<file path="src/rtl/arc4_engine.sv">
// arc4_engine: ARC4 (RC4-drop[N]) decryptor with a single control FSM.
// Runs S-box init, key schedule, optional keystream discard and the
// length-prefixed message decrypt against external single-port memories.
//
// Ports:
//   clk, rst_n          clock, synchronous active-low reset
//   en / rdy            start request (taken only when rdy=1) / idle flag
//   key                 8*KEY_BYTES key, byte 0 in the MSBs, latched on start
//   s_addr/s_rddata/s_wrdata/s_wren   256x8 S memory, 1-cycle read latency
//   ct_addr/ct_rddata   ciphertext ROM, 1-cycle read latency; ct[0] = length
//   pt_addr/pt_wrdata/pt_wren         plaintext RAM; pt[0] receives length
module arc4_engine #(
   parameter int KEY_BYTES = 3,
   parameter int DROP_N    = 0
) (
   input  logic                   clk,
   input  logic                   rst_n,
   input  logic                   en,
   output logic                   rdy,
   input  logic [8*KEY_BYTES-1:0] key,
   output logic [7:0]             s_addr,
   input  logic [7:0]             s_rddata,
   output logic [7:0]             s_wrdata,
   output logic                   s_wren,
   output logic [7:0]             ct_addr,
   input  logic [7:0]             ct_rddata,
   output logic [7:0]             pt_addr,
   output logic [7:0]             pt_wrdata,
   output logic                   pt_wren
);

   localparam int KW = (KEY_BYTES > 1) ? $clog2(KEY_BYTES) : 1;
   localparam logic [10:0] DROP_LAST = 11'((DROP_N > 0) ? DROP_N - 1 : 0);

   typedef enum logic [4:0] {
      S_IDLE, S_INIT,
      S_K0, S_K1, S_K2, S_K3,
      S_D0, S_D1, S_D2, S_D3,
      S_L0, S_L1,
      S_P0, S_P1, S_P2, S_P3, S_P4, S_P5
   } state_t;

   state_t                 state_q, state_d;
   logic [8*KEY_BYTES-1:0] key_q, key_d;
   logic [7:0]             i_q, i_d, j_q, j_d, k_q, k_d, len_q, len_d;
   logic [7:0]             si_q, si_d, sj_q, sj_d;
   logic [KW-1:0]          kidx_q, kidx_d;
   logic [10:0]            drop_q, drop_d;
   logic [7:0]             j_nxt;

   // Key bytes in schedule order; the table is padded to a power of two so
   // the byte index never runs past the array.
   logic [7:0] key_bytes [2**KW];
   for (genvar b = 0; b < 2**KW; b++) begin : g_kb
      if (b < KEY_BYTES) begin : g_used
         assign key_bytes[b] = key_q[8*(KEY_BYTES-b)-1 -: 8];
      end else begin : g_pad
         assign key_bytes[b] = 8'h00;
      end
   end

   always_comb begin
      state_d   = state_q;
      key_d     = key_q;
      i_d       = i_q;
      j_d       = j_q;
      k_d       = k_q;
      len_d     = len_q;
      si_d      = si_q;
      sj_d      = sj_q;
      kidx_d    = kidx_q;
      drop_d    = drop_q;
      j_nxt     = 8'h00;
      rdy       = 1'b0;
      s_addr    = 8'h00;
      s_wrdata  = 8'h00;
      s_wren    = 1'b0;
      ct_addr   = 8'h00;
      pt_addr   = 8'h00;
      pt_wrdata = 8'h00;
      pt_wren   = 1'b0;
      case (state_q)
         S_IDLE: begin
            rdy = 1'b1;
            if (en) begin
               key_d   = key;
               i_d     = 8'h00;
               state_d = S_INIT;
            end
         end
         S_INIT: begin
            s_addr   = i_q;
            s_wrdata = i_q;
            s_wren   = 1'b1;
            i_d      = i_q + 8'd1;      // wraps to 0 for the key schedule
            if (i_q == 8'hFF) begin
               j_d     = 8'h00;
               kidx_d  = '0;
               state_d = S_K0;
            end
         end
         S_K0: begin
            s_addr  = i_q;
            state_d = S_K1;
         end
         S_K1: begin
            si_d    = s_rddata;
            j_nxt   = j_q + s_rddata + key_bytes[kidx_q];
            j_d     = j_nxt;
            s_addr  = j_nxt;
            kidx_d  = (kidx_q == KW'(KEY_BYTES-1)) ? '0 : kidx_q + KW'(1);
            state_d = S_K2;
         end
         S_K2, S_D2, S_P2: begin
            sj_d     = s_rddata;
            s_addr   = i_q;
            s_wrdata = s_rddata;
            s_wren   = 1'b1;
            state_d  = (state_q == S_K2) ? S_K3 : (state_q == S_D2) ? S_D3 : S_P3;
         end
         S_K3: begin
            s_addr   = j_q;
            s_wrdata = si_q;
            s_wren   = 1'b1;
            i_d      = i_q + 8'd1;
            state_d  = S_K0;
            if (i_q == 8'hFF) begin
               // i has wrapped to 0; set up the generator
               j_d     = 8'h00;
               k_d     = 8'd1;
               drop_d  = 11'd0;
               state_d = (DROP_N > 0) ? S_D0 : S_L0;
            end
         end
         S_D0, S_P0: begin
            i_d     = i_q + 8'd1;
            s_addr  = i_q + 8'd1;
            state_d = (state_q == S_D0) ? S_D1 : S_P1;
         end
         S_D1, S_P1: begin
            si_d    = s_rddata;
            j_nxt   = j_q + s_rddata;
            j_d     = j_nxt;
            s_addr  = j_nxt;
            state_d = (state_q == S_D1) ? S_D2 : S_P2;
         end
         S_D3: begin
            s_addr   = j_q;
            s_wrdata = si_q;
            s_wren   = 1'b1;
            drop_d   = drop_q + 11'd1;
            state_d  = (drop_q == DROP_LAST) ? S_L0 : S_D0;
         end
         S_L0: begin
            ct_addr = 8'h00;
            state_d = S_L1;
         end
         S_L1: begin
            len_d     = ct_rddata;
            pt_addr   = 8'h00;
            pt_wrdata = ct_rddata;
            pt_wren   = 1'b1;
            k_d       = 8'd1;
            state_d   = (ct_rddata == 8'h00) ? S_IDLE : S_P0;
         end
         S_P3: begin
            s_addr   = j_q;
            s_wrdata = si_q;
            s_wren   = 1'b1;
            state_d  = S_P4;
         end
         S_P4: begin
            // sum of the swapped pair is the same as before the swap
            s_addr  = si_q + sj_q;
            ct_addr = k_q;
            state_d = S_P5;
         end
         S_P5: begin
            pt_addr   = k_q;
            pt_wrdata = s_rddata ^ ct_rddata;
            pt_wren   = 1'b1;
            if (k_q == len_q) begin
               state_d = S_IDLE;       // k stops at L, so L=255 never wraps
            end else begin
               k_d     = k_q + 8'd1;
               state_d = S_P0;
            end
         end
         default: state_d = S_IDLE;
      endcase
   end

   always_ff @(posedge clk) begin
      if (!rst_n) begin
         state_q <= S_IDLE;
         key_q   <= '0;
         i_q     <= 8'h00;
         j_q     <= 8'h00;
         k_q     <= 8'h00;
         len_q   <= 8'h00;
         si_q    <= 8'h00;
         sj_q    <= 8'h00;
         kidx_q  <= '0;
         drop_q  <= 11'd0;
      end else begin
         state_q <= state_d;
         key_q   <= key_d;
         i_q     <= i_d;
         j_q     <= j_d;
         k_q     <= k_d;
         len_q   <= len_d;
         si_q    <= si_d;
         sj_q    <= sj_d;
         kidx_q  <= kidx_d;
         drop_q  <= drop_d;
      end
   end

endmodule
</file>
<file path="config.mk">
export PLATFORM = ihp-sg13g2
export DESIGN_NAME = arc4_engine
export DESIGN_NICKNAME = d
export VERILOG_FILES = /design/src/rtl/arc4_engine.sv
export SDC_FILE = /design/constraint.sdc
export NUM_CORES = 1
export LEC_CHECK = 0
export BUFFER_PORTS_ARGS = -buffer_cell sg13g2_buf_4
export CORE_AREA = 22 22 210 213
export DETAILED_ROUTE_END_ITERATION = 7
export DIE_AREA = 0 0 232 235
export GPL_ROUTABILITY_DRIVEN = 0
export PLACE_DENSITY_LB_ADDON = 0.1
export SLEW_MARGIN = 10
export SYNTH_ARGS = -nofsm -noshare
export SYNTH_HDL_FRONTEND = slang
export SYNTH_SLANG_ARGS = --single-unit
</file>
<file path="constraint.sdc">
create_clock -name clk -period 3 [get_ports clk]
set_input_delay 0.6 -clock clk [delete_from_list [all_inputs] [get_ports clk]]
set_output_delay 0.6 -clock clk [all_outputs]
set_load 0.03 [all_outputs]
</file>
### After elaboration in Yosys (flattened, before gate mapping)

Cells that the tools add are included.
W data, S select, Z words.

* word-level logic and storage cells: 104
* input port bits: 43
* output and inout bits: 43
* bits in registers: 90

* bitwise operators: 2
* $add $sub $neg: 7
* multiplexer cells: 34
* reduce and logical (&&, ||, !) cells: 25
* eq/ne operators: 25
* order comparisons: 1

Operators by type and width (number)
* $pmux W8 S3: 3
* $pmux W5 S14: 1
* $mux W8: 8
* $pmux W8 S6: 1
* $eq A5 B4 Y1 const B: 8
* $pmux W8 S2: 2
* $add A8 B8 Y8: 3
* $mux W4: 6
* $pmux W11 S2: 1
* $eq A5 B3 Y1 const B: 4
* $add A8 B1 Y8 const B: 2
* $bmux W8 S2: 1
* $reduce_and A2 Y1: 6
* $add A11 B1 Y11 const B: 1
* $logic_not A11 Y1: 1
* $mux W11: 1
* $eq A5 B2 Y1 const B: 2
* $eq A5 B5 Y1 const B: 2
* $mux W5: 2
* $reduce_or A3 Y1: 3
* $eq A8 B8 Y1: 1
* $eq A8 B8 Y1 const B: 1
* $logic_not A8 Y1: 1
* $ne A2 B2 Y1 const B: 4
* 19 further kinds: 29

### Logic depth before layout (Yosys ltp)

Gate-level depths: netlist of the first run.

* depth after elaboration: 6
* depth in mapped cells: 14
* gate-level depth less buffers: 10

### Least setup slack after synthesis of the first run

Ideal clock, no wire load.

* path type: input to output
* from: input s_rddata[4]
* to: output s_addr[7]
* slack: 0.198 ns
* data required time: 2.400 ns
* path buffers: 2
* arrival time: 2.202 ns
* stages: 12
* path through: buf_2 > or2_1 > buf_2 > and3_1 > a22oi_1 > nand4_1 > xnor2_1 > a22oi_1 > a221oi_1 > a21oi_1 > xnor2_1 > o21ai_1

* longest elaborated chain between the ends: 3

RTL lines
* start: declaration: line 22 `input logic [7:0] s_rddata,`
* $add A8 B8 Y8 (*): line 108, 142
* $add A8 B8 Y8: line 108 `j_nxt = j_q + s_rddata + key_bytes[kidx_q];`
* $pmux W8 S6 (*): line 82 `case (state_q)`
* end: declaration: line 21 `output logic [7:0] s_addr,`

Mark *: on every way between the ends. The rest lies on a longest branch, timed or not.

### Worst setup path in the final report of the first run

* from: input s_rddata[0]
* to: output s_addr[7]

The elaborated chain is that of the path after synthesis.

==> results of run 1 <==
## layer usage
metal,GRT usage (%),vias up
Metal1,-,3085
Metal2,16.2,2568
Metal3,11.2,95
Metal4,0,2
Metal5,0,-
## power groups by stage
stage | logic (mW) | registers, mW | clock network [mW]
finish | 0.509 | 1.74 | 1.21
global route | 0.566 | 1.74 | 1.29
floorplan | 0.387 | 1.73 | 0
detailed placement | 0.500 | 1.75 | 0
global placement | 0.502 | 1.75 | 0
CTS | 0.504 | 1.74 | 1.24
## worst max-delay path: cells and delay by family
family / cells / cell delay, ns
xor gates and xnor gates: 1 / 0.13
AOI/OAI and AO/OA: 7 / 0.90
and+or+nand+nor: 2 / 0.26
buffers and inverters: 3 / 0.33
## worst paths after layout
check	slack [ns]	depth (start not counted)	from	to
setup / recovery	0.17	13	s_rddata[0]	s_addr[7]
hold reg to reg	0.33	2	drop_q[7]	drop_q[7]
hold / removal	0.33	2	drop_q[7]	drop_q[7]
setup reg to reg	0.73	12	state_q[3]	j_q[7]
## sequential cells by signal, summed over array words and instances, names as in the netlist
register  cells
key_q        24
drop_q       11
i_q           8
j_q           8
k_q           8
len_q         8
si_q          8
sj_q          8
state_q       5
kidx_q        2
## cells by family after synthesis
group | synth area share (%)
xor gates and xnor gates | 7.50
DFF | 37.3
and+or+nand+nor | 24.5
buffers and inverters | 8.17
AOI/OAI and AO/OA | 14.6
muxes | 7.83
other | 0.0614
## layout by cell type (no fill, tap or decap), drive strengths merged, types with 25 or more instances in the layout
cell type  count
a21oi         43
a22oi         44
and2          77
buf          164
dfrbpq        90
inv           31
mux2          51
nand2         74
nor2          66
nor2b         38
o21ai         74
tiehi         90
xnor2         36
xor2          25
## layout make-up
class,instances,area [um2]
tie,90,653
clock buffer,17,749
multi-input combinational,622,6440
clock inverter,6,32.7
timing repair buffer,147,1700
fill,2336,21300
inverter,25,136
sequential,90,4410
## metrics by stage
| stage | power [mW] | instances | area (um2) | util (%) |
|---|---|---|---|---|
| after floorplan | 2.12 | 906 | 12500 | - |
| after global placement | 2.26 | 970 | 13300 | 37.5 |
| after detailed placement | 2.25 | 970 | 13300 | 37.5 |
| after CTS | 3.48 | 993 | 14100 | 39.7 |
| after global routing | 3.60 | 997 | 14100 | 39.8 |
| final | 3.45 | 997 | 14100 | 39.8 |
## timing repair
| item | 4_1_cts | 5_1_grt |
|---|---|---|
| resized for setup | 0 | 5 |
| setup buffers | 0 | 4 |
| setup endpoints to repair | 0 | 3 |
==> impl_results.rst, run 1 <==
.. list-table::
   :header-rows: 1

   * - Metric
     - Value
   * - Critical Path Most Common Cell
     - sg13g2_o21ai_1
   * - Library cell contributing the largest single delay on the critical path
     - sg13g2_nand4_1
   * - Hold Buf Count CTS
     - 0
   * - Initial standard-cell utilization of the core
     - 33.3%
   * - Sequential cell area fraction in the yosys report
     - 37.3%
   * - Metal3 wire len
     - 12.5 mm
   * - Post-DR wirelength/cell
     - 27.0 um
   * - Die Y
     - between 200 and 250 um
   * - Total Metal4 wirelength after detailed routing
     - 471 um
   * - Post-synthesis area per instance
     - 14.5 um2
   * - Via count of the first global-routing pass
     - 6086
   * - Vias per cell
     - 5.77
   * - Core region area
     - between 0.03 and 0.04 mm2
   * - Part of the power in the clock network
     - 35.0%
   * - CP peak stage delay
     - 0.17 ns
   * - Maximum fanout encountered on the critical timing path
     - 6
   * - Areal power density over the cells
     - 244 mW/mm2
   * - Die footprint
     - about 0.055 mm2
   * - Slew Viols, Final
     - 0
   * - Proportion of layout cells with a drive suffix above 1
     - 11.6%
   * - Horizontal extent of the die
     - between 200 and 250 um
   * - Cells along the critical path
     - buf_4, a22oi_1, nor2_1, a22oi_1, nand4_1, buf_1, o21ai_1, a21oi_2, o21ai_1, a21oi_1, xnor2_1, o21ai_1, buf_4
   * - Total of endpoints with negative setup slack in the final report
     - 0
   * - Maximum operating frequency
     - 353 MHz
   * - Synthesis-to-layout area growth
     - 19.6%
   * - Latest clock arrival within the worst-skew pair
     - 0.31 ns
   * - Share of total power in sequential cells
     - 50.3%
   * - Post-synthesis sequential element count
     - 90
   * - Synth top area share
     - around 37%
   * - Required time of the worst setup path
     - 2.40 ns
   * - Cell area after synthesis
     - 0.0118 mm2
   * - Number of search-and-repair iterations in the first detailed-routing pass
     - 4
   * - Largest net degree at the start of global routing
     - 17
   * - Top cells by count, synth
     - sg13g2_dfrbpq_1 (90), sg13g2_and2_1 (76), sg13g2_nand2_1 (74), sg13g2_o21ai_1 (74), sg13g2_nor2_1 (65)
   * - Max-capacitance violation count
     - 0
   * - Remaining number of nets flagged by the antenna check after routing
     - 0
   * - Shortest clock period the worst path allows after layout
     - 2.83 ns
   * - Final period utilization
     - 94.4%
   * - Crit path DAT
     - ~2.2 ns
   * - Violated checks
     - max-fanout violations
   * - Post-detailed-placement half-perimeter wirelength
     - 21.7 mm
   * - Post-Place Worst Slack
     - about 0.13 ns
   * - Metal2 wire length
     - 13.9 mm
   * - Num rows
     - 50
   * - Final hold slack
     - approximately 0.33 ns
   * - Bufs on Longest Clock Path
     - 2
   * - Most numerous cell in the Yosys netlist
     - sg13g2_dfrbpq_1
   * - Tap Cells
     - 0
   * - Port buffer count
     - between 80 and 90
   * - Final worst clock skew
     - 0.00969 ns
   * - Worst supply voltage drop on vdd
     - 0.00402 V
   * - Number of H-tree branching levels
     - 4
   * - Power dissipated by switching net loads
     - 0.724 mW
   * - Leakage Power
     - 1390 nW
   * - DRC violation count after routing
     - 0
   * - Int Pwr
     - approximately 2.7 mW
   * - Remaining global-route overflow
     - 0
   * - Number of standard cells after synthesis
     - just over 800
   * - Run status
     - finished, violations left
   * - Antenna Cells
     - 0
   * - RSZ-0062 raised after global routing
     - false
   * - Power share of the combinational group
     - 14.7%
   * - Max-fanout violation count
     - 1
   * - Leading area contributor after synthesis
     - sg13g2_dfrbpq_1
   * - Worst setup slack after layout
     - 0.167 ns
   * - Critical path class
     - in -> out
   * - Rel. slew slack
     - 75.9%
   * - Number of antenna violations at the first check in global routing
     - 0
   * - Yosys Warn Count
     - 1
   * - Top cells by area in the synthesized netlist
     - sg13g2_dfrbpq_1 (37%), sg13g2_mux2_1 (7.8%), sg13g2_and2_1 (5.8%)
   * - CTS Root Buffer Type
     - sg13g2_buf_8
   * - Uppermost layer routed
     - Metal5
   * - Number of clock sinks
     - 90
   * - Number of CTS-inserted buffers
     - 17
   * - First-pass GRT wire length
     - 41.2 mm
   * - Final hold vios
     - 0
   * - Layout net count
     - 1036
   * - Sum of routed wire length over all layers
     - 26.9 mm
   * - Main synth FF type
     - sg13g2_dfrbpq_1
   * - Hold Crit Class
     - reg -> reg
   * - Critical Path Source Type
     - input pin
   * - Number of vias after detailed routing
     - 5750
   * - Aggregate negative setup slack
     - 0 ns
   * - Num ports
     - 86
   * - Number of library cell types mapped by synthesis
     - 35
   * - Starting DRT DRC Count
     - 240
   * - Switching fraction of total power
     - 20.9%
   * - CTS tree
     - built
   * - Global-route total usage across every layer
     - under 10%
   * - Clk slew on worst S/H paths
     - 0.03 ns
   * - Crit. End Element
     - output pin
   * - Transition time at the pin with the least slew margin
     - between 0.6 and 0.7 ns
No activity file was read; power rests on OpenSTA's default activity.
==> run 2: changes to the inputs <==
- BUFFER_PORTS_ARGS: -buffer_cell sg13g2_buf_4 -> -buffer_cell sg13g2_buf_2
- clock period: 3 -> 3.25 ns (I/O delays scaled with it)
==> impl_results.rst, run 2 (synthesis results as in run 1) <==
.. list-table::
   :header-rows: 1

   * - Metric
     - Value
   * - RSZ-0062 raised after global routing
     - false
   * - Global-route total usage across every layer
     - 6.65% (-0.058 points)
   * - First-pass GRT wire length
     - 40.5 mm (-1.7%)
   * - Num rows
     - 50 (unchanged)
   * - Number of H-tree branching levels
     - 4 (unchanged)
   * - Number of flip-flops in the largest register
     - 24 (unchanged)
   * - Worst setup slack after layout
     - 0.188 ns (+0.0209 ns)
   * - Min-delay src
     - drop_q[6]
   * - Number of antenna violations at the first check in global routing
     - 0 (unchanged)
   * - Remaining global-route overflow
     - 0 (unchanged)
   * - Final core utilization
     - 38.2% (-1.6 points)
   * - Layout net count
     - 1026 (-0.97%)
   * - Total of endpoints with negative setup slack in the final report
     - 0 (unchanged)
   * - Vias per cell
     - 5.76 (-0.11%)
   * - Post-detailed-placement half-perimeter wirelength
     - 21.9 mm (+0.51%)
   * - Cell count after placement
     - 962 (-0.82%)
   * - Maximum operating frequency
     - 327 MHz
   * - Capturing instance or port of the critical path
     - s_addr[7]
   * - Run status
     - finished, violations left
   * - Antenna Cells
     - 0 (unchanged)
   * - Library cell contributing the largest single delay on the critical path
     - sg13g2_xnor2_1
   * - Slew Viols, Final
     - 0 (unchanged)
   * - Filler Cell Count
     - 2354 (+0.77%)
   * - Horizontal extent of the die
     - 232 um (unchanged)
   * - Most used cells in the layout excluding fill and tap cells
     - sg13g2_dfrbpq_1 (90), sg13g2_tiehi (90), sg13g2_buf_2 (85), sg13g2_and2_1 (76)
   * - Clk slew on worst S/H paths
     - 0.03 ns (about the same)
   * - Number of buffers inserted to repair setup after CTS
     - 0 (unchanged)
   * - Post-DR wirelength/cell
     - 27.3 um (+1.4%)
   * - Metal2 wire length
     - 13.6 mm (-2.4%)
   * - Hold Buf Count CTS
     - 0 (unchanged)
   * - Violated checks
     - max-fanout violations
   * - Register area
     - 0.00441 mm2 (about the same)
   * - Areal power density over the cells
     - 233 mW/mm2 (-4.7%)
   * - Port buffer count
     - 85 (unchanged)
   * - Timing startpoint of the critical path
     - s_rddata[1]
   * - Core region area
     - 0.0355 mm2 (unchanged)
   * - R2R depth
     - 11 (-1)
   * - Number of clock sinks
     - 90 (unchanged)
   * - Crit path DAT
     - 2.41 ns (+0.18 ns)
   * - Via count of the first global-routing pass
     - 5896 (-3.1%)
   * - Number of CTS-inserted buffers
     - 17 (unchanged)
   * - Latest clock arrival within the worst-skew pair
     - 0.30 ns (about the same)
   * - Number of search-and-repair iterations in the first detailed-routing pass
     - 4 (unchanged)
   * - Remaining number of nets flagged by the antenna check after routing
     - 0 (unchanged)
   * - Total Metal4 wirelength after detailed routing
     - 801 um (+70%)
   * - Post-layout instance count excluding filler cells
     - 987 (-1.0%)
   * - Final period utilization
     - between 90% and 100%
   * - Synthesis-to-layout area growth
     - 14.8%
   * - Aggregate negative setup slack
     - 0 ns (unchanged)
   * - Bufs on Longest Clock Path
     - 2 (unchanged)
   * - Maximum fanout encountered on the critical timing path
     - 6 (unchanged)
   * - Number of vias after detailed routing
     - 5686 (-1.1%)
   * - Required time of the worst setup path
     - 2.60 ns (+0.20 ns)
   * - Number of resized instances in the post-cts repair step
     - 0 (unchanged)
   * - Post-Place Worst Slack
     - 0.147 ns (+0.0201 ns)
   * - Shortest clock period the worst path allows after layout
     - 3.06 ns
   * - Crit. End Element
     - output pin
   * - Largest net degree at the start of global routing
     - 17 (unchanged)
   * - Critical Path Source Type
     - input pin
   * - Final worst clock skew
     - 0.00308 ns (-0.00661 ns)
   * - Proportion of layout cells with a drive suffix above 1
     - 10.8% (-0.79 points)
   * - Final hold vios
     - 0 (unchanged)
   * - Num ports
     - 86 (unchanged)
   * - Endpoint of the worst register-to-register path
     - k_q[7]
   * - Die footprint
     - 0.0545 mm2 (unchanged)
   * - Metal3 wire len
     - 12.6 mm (+0.84%)
   * - Max-fanout violation count
     - 1 (unchanged)
   * - CTS Root Buffer Type
     - sg13g2_buf_8
   * - Largest registers in the final layout
     - key_q x24, drop_q x11
   * - Tap Cells
     - 0 (unchanged)
   * - Critical path class
     - in -> out
   * - Sum of routed wire length over all layers
     - 27.0 mm (+0.37%)
   * - CP peak stage delay
     - 0.28 ns (+0.11 ns)
   * - Die Y
     - 235 um (unchanged)
   * - Leakage Power
     - 1420 nW (+1.7%)
   * - CTS tree
     - built
   * - Rel. slew slack
     - 78.1% (+2.2 points)
   * - Starting DRT DRC Count
     - 329 (+37%)
   * - Initial standard-cell utilization of the core
     - 33.3% (unchanged)
   * - Max-capacitance violation count
     - 0 (unchanged)
   * - Register containing the most flip-flops in the final layout
     - key_q
   * - Total area of multi-input combinational cells
     - 0.00643 mm2 (-0.20%)
   * - Hold Crit Class
     - reg -> reg
   * - Worst supply voltage drop on vdd
     - 0.0100 V (+150%)
   * - DRC violation count after routing
     - 0 (unchanged)
   * - Reg-to-reg startpoint
     - state_q[0]
   * - Slack of the worst reg-to-reg path
     - 1.04 ns (+0.31 ns)
   * - Cells along the critical path
     - buf_2, a22oi_1, o21ai_1, nand2_1, a21oi_2, xnor2_1, nor2_1, a221oi_1, a21oi_1, xnor2_1, o21ai_1, buf_2
   * - Transition time at the pin with the least slew margin
     - 0.550 ns (-0.0548 ns)
==> run 2: cell types whose count changed in the layout (fill, tap and decap cells not counted), sizes merged <==
cell | before | now
buf | 164 | 154
==> run 2: routing by layer <==
layer	part of all wire [%]	GRT usage, %
Metal3	47	11.0
Metal2	50	16.1
Metal4	3.0	0.0976
Metal5	0	0
==> run 2: report_power, final <==
part           total (mW)  internal (mW)  switching, mW
clock                1.11          0.742          0.368
sequential           1.60           1.57         0.0339
combinational       0.447          0.188          0.259
==> run 2: how the worst min path moves through the flow <==
stage	end	slack (ns)	cells after the start
2_1_floorplan	drop_q[6]	0.30	2
3_3_place_gp	drop_q[7]	0.33	2
3_5_place_dp	drop_q[6]	0.33	2
4_1_cts	drop_q[6]	0.34	2
5_1_grt	drop_q[7]	0.37	2
6_report	drop_q[6]	0.33	2
==> run 2: worst max-delay path, delay by kind of cell <==
family	cells	cell delay (ns)
AOI/OAI and AO/OA	6	0.89
xor gates and xnor gates	2	0.42
buffers and inverters	2	0.23
and+or+nand+nor	2	0.24
==> run 2: cell type report <==
type,instances,area share [%]
Clock buffer,17,5.53
Clock inverter,6,0.241
Inverter,25,1.00
Multi-Input combinational cell,622,47.4
Sequential cell,90,32.5
Tie cell,90,4.82
Timing Repair Buffer,137,8.47
==> run 2: metrics by stage <==
stage,hold WS [ns],area [um2],power (mW)
3_3_place_gp,0.328,12800,2.06
3_5_place_dp,0.330,12800,2.06
4_1_cts,0.337,13500,3.18
6_report,0.332,13600,3.16
2_1_floorplan,0.304,12500,1.95
5_1_grt,0.366,13600,3.28
